$ cat src/rtl/capt_issuer_pkg.sv
// rtl/capt_issuer_pkg.sv - shared op encodings and issuer FSM state type
// Op encodings are shared with the downstream capture counter.
package capt_issuer_pkg;

   localparam logic [1:0] OP_NOP = 2'b00;
   localparam logic [1:0] OP_INC = 2'b01;
   localparam logic [1:0] OP_DEC = 2'b10;
   localparam logic [1:0] OP_CLR = 2'b11;

   typedef enum logic [1:0] {
      ST_IDLE      = 2'd0,
      ST_ISSUE     = 2'd1,
      ST_DRAIN_END = 2'd2
   } state_t;

endpackage

$ cat src/rtl/capt_issuer_op_fifo.sv
// rtl/capt_issuer_op_fifo.sv - DEPTH x 2-bit op queue with occupancy count
// Ports:
//   clock, rst_n      : clock and asynchronous active-low reset
//   push, push_data   : enqueue strobe and op; dropped while q_full
//   pop               : dequeue strobe; caller only pops a non-empty queue
//   head              : op at the front of the queue
//   q_full, q_empty   : combinational from the occupancy count
//   count             : occupancy, 0..DEPTH
module op_fifo #(
   parameter int DEPTH = 8,
   parameter int AW    = 3
) (
   input  logic          clock,
   input  logic          rst_n,
   input  logic          push,
   input  logic [1:0]    push_data,
   input  logic          pop,
   output logic [1:0]    head,
   output logic          q_full,
   output logic          q_empty,
   output logic [AW:0]   count
);

   localparam logic [AW:0]   FULL_CNT = (AW+1)'(DEPTH);
   localparam logic [AW:0]   CNT_ONE  = (AW+1)'(1);
   localparam logic [AW-1:0] PTR_ONE  = AW'(1);

   logic [1:0]    mem [DEPTH];
   logic [AW-1:0] wptr;
   logic [AW-1:0] rptr;
   logic          push_ok;
   logic          pop_ok;

   assign q_full  = (count == FULL_CNT);
   assign q_empty = (count == '0);
   assign head    = mem[rptr];

   // Full check uses the occupancy before any same-cycle pop.
   assign push_ok = push && !q_full;
   assign pop_ok  = pop && !q_empty;

   // Storage needs no reset: entries are only read once counted as valid.
   always_ff @(posedge clock) begin
      if (push_ok) begin
         mem[wptr] <= push_data;
      end
   end

   always_ff @(posedge clock or negedge rst_n) begin
      if (!rst_n) begin
         wptr  <= '0;
         rptr  <= '0;
         count <= '0;
      end else begin
         if (push_ok) wptr <= wptr + PTR_ONE;
         if (pop_ok)  rptr <= rptr + PTR_ONE;
         case ({push_ok, pop_ok})
            2'b10:   count <= count + CNT_ONE;
            2'b01:   count <= count - CNT_ONE;
            default: count <= count;
         endcase
      end
   end

endmodule

$ cat src/rtl/capt_issuer.sv
// rtl/capt_issuer.sv - buffers host ops and issues them as capture strobes
// Ports:
//   clock, rst_n      : clock and asynchronous active-low reset
//   wr_en, wr_op      : host push into the op queue (any FSM state)
//   start             : begin a drain; only honoured in IDLE
//   full              : downstream full; stalls issuing while high
//   op, capture       : registered strobe to the capture counter (op=00 when idle)
//   q_full, q_empty   : queue occupancy flags
//   busy, done        : FSM not idle / one-cycle drain-complete pulse
//   issued            : ops issued since the last accepted start
module capt_issuer
   import capt_issuer_pkg::*;
#(
   parameter int DEPTH = 8,
   parameter int AW    = 3,
   parameter int CW    = 8
) (
   input  logic          clock,
   input  logic          rst_n,
   input  logic          wr_en,
   input  logic [1:0]    wr_op,
   input  logic          start,
   input  logic          full,
   output logic [1:0]    op,
   output logic          capture,
   output logic          q_full,
   output logic          q_empty,
   output logic          busy,
   output logic          done,
   output logic [CW-1:0] issued
);

   state_t        state;
   state_t        state_nxt;
   logic          pop;
   logic          has_entry;
   logic          start_ok;
   logic [1:0]    head;
   logic [AW:0]   occupancy;

   op_fifo #(.DEPTH(DEPTH), .AW(AW)) u_fifo (
      .clock     (clock),
      .rst_n     (rst_n),
      .push      (wr_en),
      .push_data (wr_op),
      .pop       (pop),
      .head      (head),
      .q_full    (q_full),
      .q_empty   (q_empty),
      .count     (occupancy)
   );

   assign has_entry = (occupancy != '0);

   always_ff @(posedge clock or negedge rst_n) begin
      if (!rst_n) state <= ST_IDLE;
      else        state <= state_nxt;
   end

   always_comb begin
      state_nxt = state;
      case (state)
         ST_IDLE:      if (start) state_nxt = ST_ISSUE;
         // An empty queue ends the drain even if downstream is full.
         ST_ISSUE:     if (!has_entry) state_nxt = ST_DRAIN_END;
         ST_DRAIN_END: state_nxt = ST_IDLE;
         default:      state_nxt = ST_IDLE;
      endcase
   end

   always_comb begin
      pop      = (state == ST_ISSUE) && has_entry && !full;
      start_ok = (state == ST_IDLE) && start;
      busy     = (state != ST_IDLE);
      done     = (state == ST_DRAIN_END);
   end

   // Strobe registers: a strobe registered before full rises still lands.
   always_ff @(posedge clock or negedge rst_n) begin
      if (!rst_n) begin
         capture <= 1'b0;
         op      <= OP_NOP;
         issued  <= '0;
      end else begin
         capture <= pop;
         op      <= pop ? head : OP_NOP;
         if (start_ok)  issued <= '0;
         else if (pop)  issued <= issued + CW'(1);
      end
   end

endmodule

$ cat config.mk
export PLATFORM = ihp-sg13g2
export DESIGN_NAME = capt_issuer
export DESIGN_NICKNAME = d
export VERILOG_FILES = /design/src/rtl/capt_issuer_pkg.sv /design/src/rtl/capt_issuer_op_fifo.sv /design/src/rtl/capt_issuer.sv
export SDC_FILE = /design/constraint.sdc
export NUM_CORES = 1
export LEC_CHECK = 0
export ABC_AREA = 1
export BUFFER_PORTS_ARGS = -buffer_cell sg13g2_buf_2
export CAP_MARGIN = 15
export CORE_MARGIN = 20
export CORE_UTILIZATION = 45
export CTS_CLUSTER_DIAMETER = 150
export DETAILED_ROUTE_END_ITERATION = 6
export PLACE_DENSITY = 0.76
export SLEW_MARGIN = 5
export SYNTH_ARGS = -nofsm -noshare
export SYNTH_HDL_FRONTEND = slang
export SYNTH_SLANG_ARGS = --single-unit
$ cat constraint.sdc
create_clock -name clock -period 1.2 [get_ports clock]
set_input_delay 0.3 -clock clock [delete_from_list [all_inputs] [get_ports clock]]
set_output_delay 0.3 -clock clock [all_outputs]
set_load 0.01 [all_outputs]
==> results of run 1 <==
## power by group
| part | internal, µW | switching, µW |
|---|---|---|
| Clock | 277 | 270 |
| Sequential | 2530 | 263 |
| Combinational | 538 | 660 |
| Total | 3340 | 1190 |
## logic make-up (layout without fill, tap and decap cells)
family,after synthesis,count (layout),share of synthesized area
buffers and inverters,25,64,0.0479
DFF,39,39,0.561
and+or+nand+nor,100,100,0.271
AOI/OAI and AO/OA,30,30,0.0799
other,1,16,0.00213
xor gates and xnor gates,9,9,0.0384
## per-stage QoR
| stage | util | setup slack [ps] | TNS [ps] | hold slack, ps |
|---|---|---|---|---|
| after global routing | 0.543 | -11.0 | -11.0 | 259 |
| after detailed placement | 0.523 | 96.2 | 0 | 288 |
| after global placement | 0.523 | 124 | 0 | 287 |
| after floorplan | - | 233 | 0 | 268 |
| final | 0.543 | 56.1 | 0 | 264 |
| after CTS | 0.542 | 35.3 | 0 | 254 |
## state kept, by name, summed over array words and instances, names as in the netlist
register,cells
u_fifo.count,4
capture,1
issued,8
op,2
state,2
u_fifo.wptr,3
u_fifo.mem,16
u_fifo.rptr,3
## metal layers
| metal | vias up | track usage |
|---|---|---|
| Metal4 | 0 | 0 |
| Metal2 | 584 | 0.114 |
| Metal5 | - | 0 |
| Metal3 | 17 | 0.0675 |
| Metal1 | 782 | - |
## synth_stat cells (7+ instances only)
cell type  instances
nand2_1           27
nor3_1             9
nor3_2             7
o21ai_1           13
nor2_1            19
nand3_1            7
nand2_2            9
xnor2_1            9
a21oi_1           17
dfrbpq_1          39
inv_1             21
## how the worst min path moves through the flow
stage | end | slack (ps) | cells after the start
after floorplan | u_fifo.mem[3][0] | 270 | 2
after global placement | u_fifo.count[3] | 290 | 1
after detailed placement | u_fifo.count[3] | 290 | 1
after CTS | u_fifo.mem[1][1] | 250 | 3
after global routing | u_fifo.mem[5][0] | 260 | 3
final | u_fifo.mem[1][0] | 260 | 3
## tightest hold or removal path, delay by kind of cell
| kind | cells | cell delay [ps] |
|---|---|---|
| simple gates | 1 | 40 |
| compound gates | 1 | 40 |
| buf+inv | 1 | 70 |
## final cells by class
type | count | share of cell area
flip-flops and latches | 39 | 0.490
multi-input cells | 139 | 0.339
repair buffers | 31 | 0.0720
inverters | 23 | 0.0339
clock buffers | 9 | 0.0335
tie cells | 16 | 0.0297
clock inverters | 1 | 0.00139
## timing repair
item / CTS / global route
setup buffers: 0 / 1
setup endpoints to repair: 0 / 4
gates resized for setup: 0 / 3
==> out/qor.yml, run 1 <==
status:
  status: "finished, final reports clean"
routing:
  wire_per_inst_um: 18.8
  vias: 1383
  drt_iter0_markers: 58
  drc_errors: 0
  viasPerCell: 5.36
  firstDrtPassIters: 4
  wirelength_um: 4860
  metal2Wirelength_um: 2740
  wl_metal4_um: 65
  ant_nets: 0
  dr_wl_metal3_um: 2060
  highest_layer: "Metal4"
global_route:
  grt_max_degree: 9
  grt-ovfl-total: 0
  grt_usage: 0.0440
  grt_pass1_vias: 1391
  grt_first_pass_wirelength_um: 7760
  antenna_found_initial: 0
worst_setup_path:
  cp_top_family: "simple AND/OR/NAND/NOR gates"
  cp.arrival_ps: 840
  startpoint: "u_fifo.count[1]"
  r2r_cells: 8
  path_cells: "nor2_2 > nand3_1 > inv_1 > buf_2"
  setup.worst_path.end: "q_empty"
  criticalPathCategory: "flip-flop to primary output"
  path_buf_inv: 2
  cp_slowest_cell: "dfrbpq_2"
  endpoint_kind: "primary output"
  reg2reg_from: "u_fifo.count[1]"
  cp.depth: 4
  crit_path_start_kind: "flip-flop"
  r2r_end: "u_fifo.count[3]"
  slowest_delay_ps: 210
  required_ps: 900
  reg2reg_slack_ps: 110
  worstPathMaxFanout: 5
sta:
  setup_viol: 0
  relSlewSlack: 0.919
  rsz0062_at_grt: "true"
  tightest_slew_ps: 203
  hold_viol: 0
  fmax_ghz: 0.874
  skew_ps: 2.71
  slew_viol_final: 0
  drv_fanout: 0
  post-route-period-util: 0.953
  finalCriticalPeriod_ps: 1140
cts:
  clockBufferDepth: 2
  cts.sinks: 39
  htreeDepth: 3
  cts_tree: "done"
  cts_root_buf: "buf_4"
  clk_pin_slew_ps: 40
  insertion_delay_ps: 220
  holdBufCountCts: 0
  cts_buffers: 9
logic_synthesis:
  synthCells: 204
  syn_area_per_cell_um2: 16.7
  synth_top_area_frac: 0.561
  synth_area_leaders: "dfrbpq_1, nand2_1, a21oi_1"
  yosys.cell_types.count: 24
  syn_area_um2: 3410
  ys_seq_area_frac: 0.561
  synth-seq-cells: 39
  ys.flop_type: "dfrbpq_1"
  yosysTopAreaCell: "dfrbpq_1"
  ys_warn_count: 1
finish:
  layout_common_cells: "dfrbpq_1, nand2_1, inv_1, buf_2, nor2_1"
  multiInputGateArea_um2: 1320
  regArea_um2: 1910
  antenna_cells: 0
  final_common_cell: "dfrbpq_1"
  final_nets: 266
  drive_above_1_share: 0.233
  finalInstanceArea_um2: 3900
  syn_to_final_growth_pct: 14.7
  finalNonFillerCells: 258
  fill_cells: 409
power:
  worst_ir_drop_vdd_v: 0.00870
  leakage_uw: 0.222
  power_density_nw_per_um2: 1160
  finalPower_uw: 4540
place:
  gp_congestion: 0.453
  post-dp-hpwl_um: 3830
  post-place-cells: 247
  io_buffers: 21
  dpl-instance-area_um2: 3760
floorplan:
  start_util: 0.474
  die_w_um: 127
  die_area_um2: 16100
  tap-cell-count: 0
  rows: 22
  design.core.area_um2: 7190
  num_io_pins: 22
  die_y_um: 127
job:
  maxCapViolCount: 0
hold_path:
  min_path_type: "input pin to flip-flop"
  worstHoldStart: "wr_op[0]"
(Power assumes the default switching activity.)
==> run 2: changes to the inputs <==
--- a/config.mk
+++ b/config.mk
@@ -12,6 +12,7 @@
 export CORE_UTILIZATION = 45
 export CTS_CLUSTER_DIAMETER = 150
 export DETAILED_ROUTE_END_ITERATION = 6
+export GPL_TIMING_DRIVEN = 0
 export PLACE_DENSITY = 0.76
 export SLEW_MARGIN = 5
 export SYNTH_ARGS = -nofsm -noshare
==> run 2 against run 1 <==
  * Critical path depth rose by 1
  * Non-clock buffer count up 10
  * Clock-buffer cell count stayed put
  * Largest cell class unchanged
  * Die area stayed put
  * Setup slack lost 28 ps
  * Power up 2.8%
  * Flip-flop and latch count did not move
  * Clock power about the same
  * First-iteration DRC count up 1.7%
  * Maximum frequency fell by 2.4%
  * Combinational power rose by 11%
==> out/qor.yml, run 2 (same netlist as run 1, synthesis figures left out) <==
status:
  status: "finished, final reports clean"
finish:
  largestRegisters: "u_fifo.mem: 16 flops, issued: 8 flops, u_fifo.count: 4 flops"
  final_nets: 276  # +3.8%
  syn_to_final_growth_pct: 17.9
  drive_above_1_share: 0.235  # +0.00252
  final_common_cell: "dfrbpq_1"
  antenna_cells: 0  # unchanged
  layout_common_cells: "dfrbpq_1, nand2_1, buf_2, inv_1, nor2_1"
  largest-register: "u_fifo.mem"
  largest_reg_flops: 16  # unchanged
worst_setup_path:
  cp.arrival_ps: 870  # +30 ps
  required_ps: 900  # about the same
  r2r_end: "u_fifo.count[2]"
  cp_top_family: "simple AND/OR/NAND/NOR gates"
  endpoint_kind: "primary output"
  reg2reg_from: "u_fifo.count[0]"
  r2r_cells: 11  # +3
  slowest_delay_ps: 200  # about the same
  path_cells: "nor2_2 > nand3_1 > buf_2 > inv_4 > buf_8"
  reg2reg_slack_ps: 50  # -60 ps
  cp_slowest_cell: "dfrbpq_2"
  path_buf_inv: 3  # +1
  worstPathMaxFanout: 4  # -1
  crit_path_start_kind: "flip-flop"
  criticalPathCategory: "flip-flop to primary output"
hold_path:
  min_path_type: "input pin to flip-flop"
  worstHoldStart: "wr_op[0]"
  hold_path_end: "u_fifo.mem[5][0]"
  holdPathStages: 3  # unchanged
cts:
  clockBufferDepth: 2  # unchanged
  cts_buffers: 9  # unchanged
  cts.sinks: 39  # unchanged
  htreeDepth: 3  # unchanged
  insertion_delay_ps: 220  # about the same
  cts_tree: "done"
  cts_root_buf: "buf_4"
  clk_pin_slew_ps: 40  # about the same
place:
  io_buffers: 21  # unchanged
  pre_cts_ws_ps: -83.5  # -180 ps
  gp_congestion: 0.453  # unchanged
  post-dp-hpwl_um: 4020  # +4.9%
sta:
  finalCriticalPeriod_ps: 1170  # +27.9 ps
  rsz0062_at_grt: "true"
  setup_viol: 0  # unchanged
  fin_ws_ps: 28.2  # -27.9 ps
  relSlewSlack: 0.903  # -0.0157
  tightest_slew_ps: 242  # +39.4 ps
  fmax_ghz: 0.853  # -2.4%
  skew_ps: 6.17  # +3.46 ps
  hold_viol: 0  # unchanged
  whs_ps: 267  # +3.74 ps
  slew_viol_final: 0  # unchanged
  drv_fanout: 0  # unchanged
  post-route-period-util: 0.977  # +0.0233
floorplan:
  tap-cell-count: 0  # unchanged
  die_area_um2: 16100  # unchanged
  die_y_um: 127  # unchanged
  num_io_pins: 22  # unchanged
  rows: 22  # unchanged
  start_util: 0.474  # unchanged
  design.core.area_um2: 7190  # unchanged
  die_w_um: 127  # unchanged
routing:
  ant_nets: 0  # unchanged
  wire_per_inst_um: 19.9  # +5.8%
  drt_iter0_markers: 59  # +1.7%
  drc_errors: 0  # unchanged
  vias: 1474  # +6.6%
  viasPerCell: 5.50  # +2.6%
  wirelength_um: 5350  # +9.9%
  firstDrtPassIters: 4  # unchanged
global_route:
  grt_pass1_vias: 1413  # +1.6%
  grt_max_degree: 9  # unchanged
  grt_usage: 0.0489  # +0.00492
  antenna_found_initial: 0  # unchanged
  grt-ovfl-total: 0  # unchanged
  grt_first_pass_wirelength_um: 8550  # +10%
job:
  maxCapViolCount: 0  # unchanged
power:
  worst_ir_drop_vdd_v: 0.00426  # -51%
  leakage_uw: 0.220  # -0.84%
  power_density_nw_per_um2: 1160  # about the same
run 2: changes by cell type in the layout (fill, tap and decap cells not counted), sizes merged:
cell  before  now
buf       40   50
run 2: how the worst max path moves through the flow:
stage	startpoint	depth (start not counted)	slack, ps	end
after floorplan	u_fifo.count[1]	8	230	u_fifo.count[3]
after global placement	u_fifo.count[1]	8	120	u_fifo.count[3]
after detailed placement	u_fifo.count[1]	10	-80	u_fifo.count[2]
after CTS	u_fifo.count[0]	9	20	issued[7]
after global routing	u_fifo.count[0]	10	-30	u_fifo.count[2]
final	u_fifo.count[1]	5	30	q_empty
run 2: cell type report:
cell class	instances	area (µm²)
fillers	396	3170
flip-flops and latches	39	1910
multi-input cells	139	1320
repair buffers	39	356
inverters	23	138
clock buffers	9	131
tie cells	16	116
plain buffers	2	30.8
clock inverters	1	5.44
run 2: timing repair:
| action | in CTS | in global routing |
|---|---|---|
| hold buffers | 0 | 0 |
| setup buffers | 9 | 3 |
| gates cloned | 0 | 0 |
| setup endpoints to repair | 5 | 12 |
| hold endpoints to repair | 0 | 0 |
| pin swaps | 1 | 4 |
| resized for setup | 2 | 8 |
run 2: tightest hold or removal path: stages:
cell	delay [ps]
buf_2	70
nand2_1	40
o21ai_1	40
run 2: per-stage QoR:
| stage | cell area, µm² | utilization | total power, µW | instances | TNS, ps |
|---|---|---|---|---|---|
| 3_5_place_dp | 3760 | 0.524 | 4020 | 248 | -198 |
| 2_1_floorplan | 3510 | - | 3630 | 219 | 0 |
| 3_3_place_gp | 3710 | 0.516 | 3940 | 240 | 0 |
| 6_report | 4020 | 0.559 | 4670 | 268 | 0 |
| 4_1_cts | 3970 | 0.552 | 4620 | 267 | 0 |
| 5_1_grt | 4020 | 0.559 | 4950 | 268 | -40.9 |
run 2: metal layers:
metal,routed length [µm],GRT usage,part of all wire,up-vias
Metal2,3020,0.136,0.57,641
Metal3,2150,0.0687,0.40,32
Metal5,0,0,0,-
Metal4,174,0,0.033,0
Metal1,-,-,-,801
run 2: power breakdown:
group,switching [µW],internal (µW)
combinational,723,609
sequential,257,2530
clock,269,277
total,1250,3420
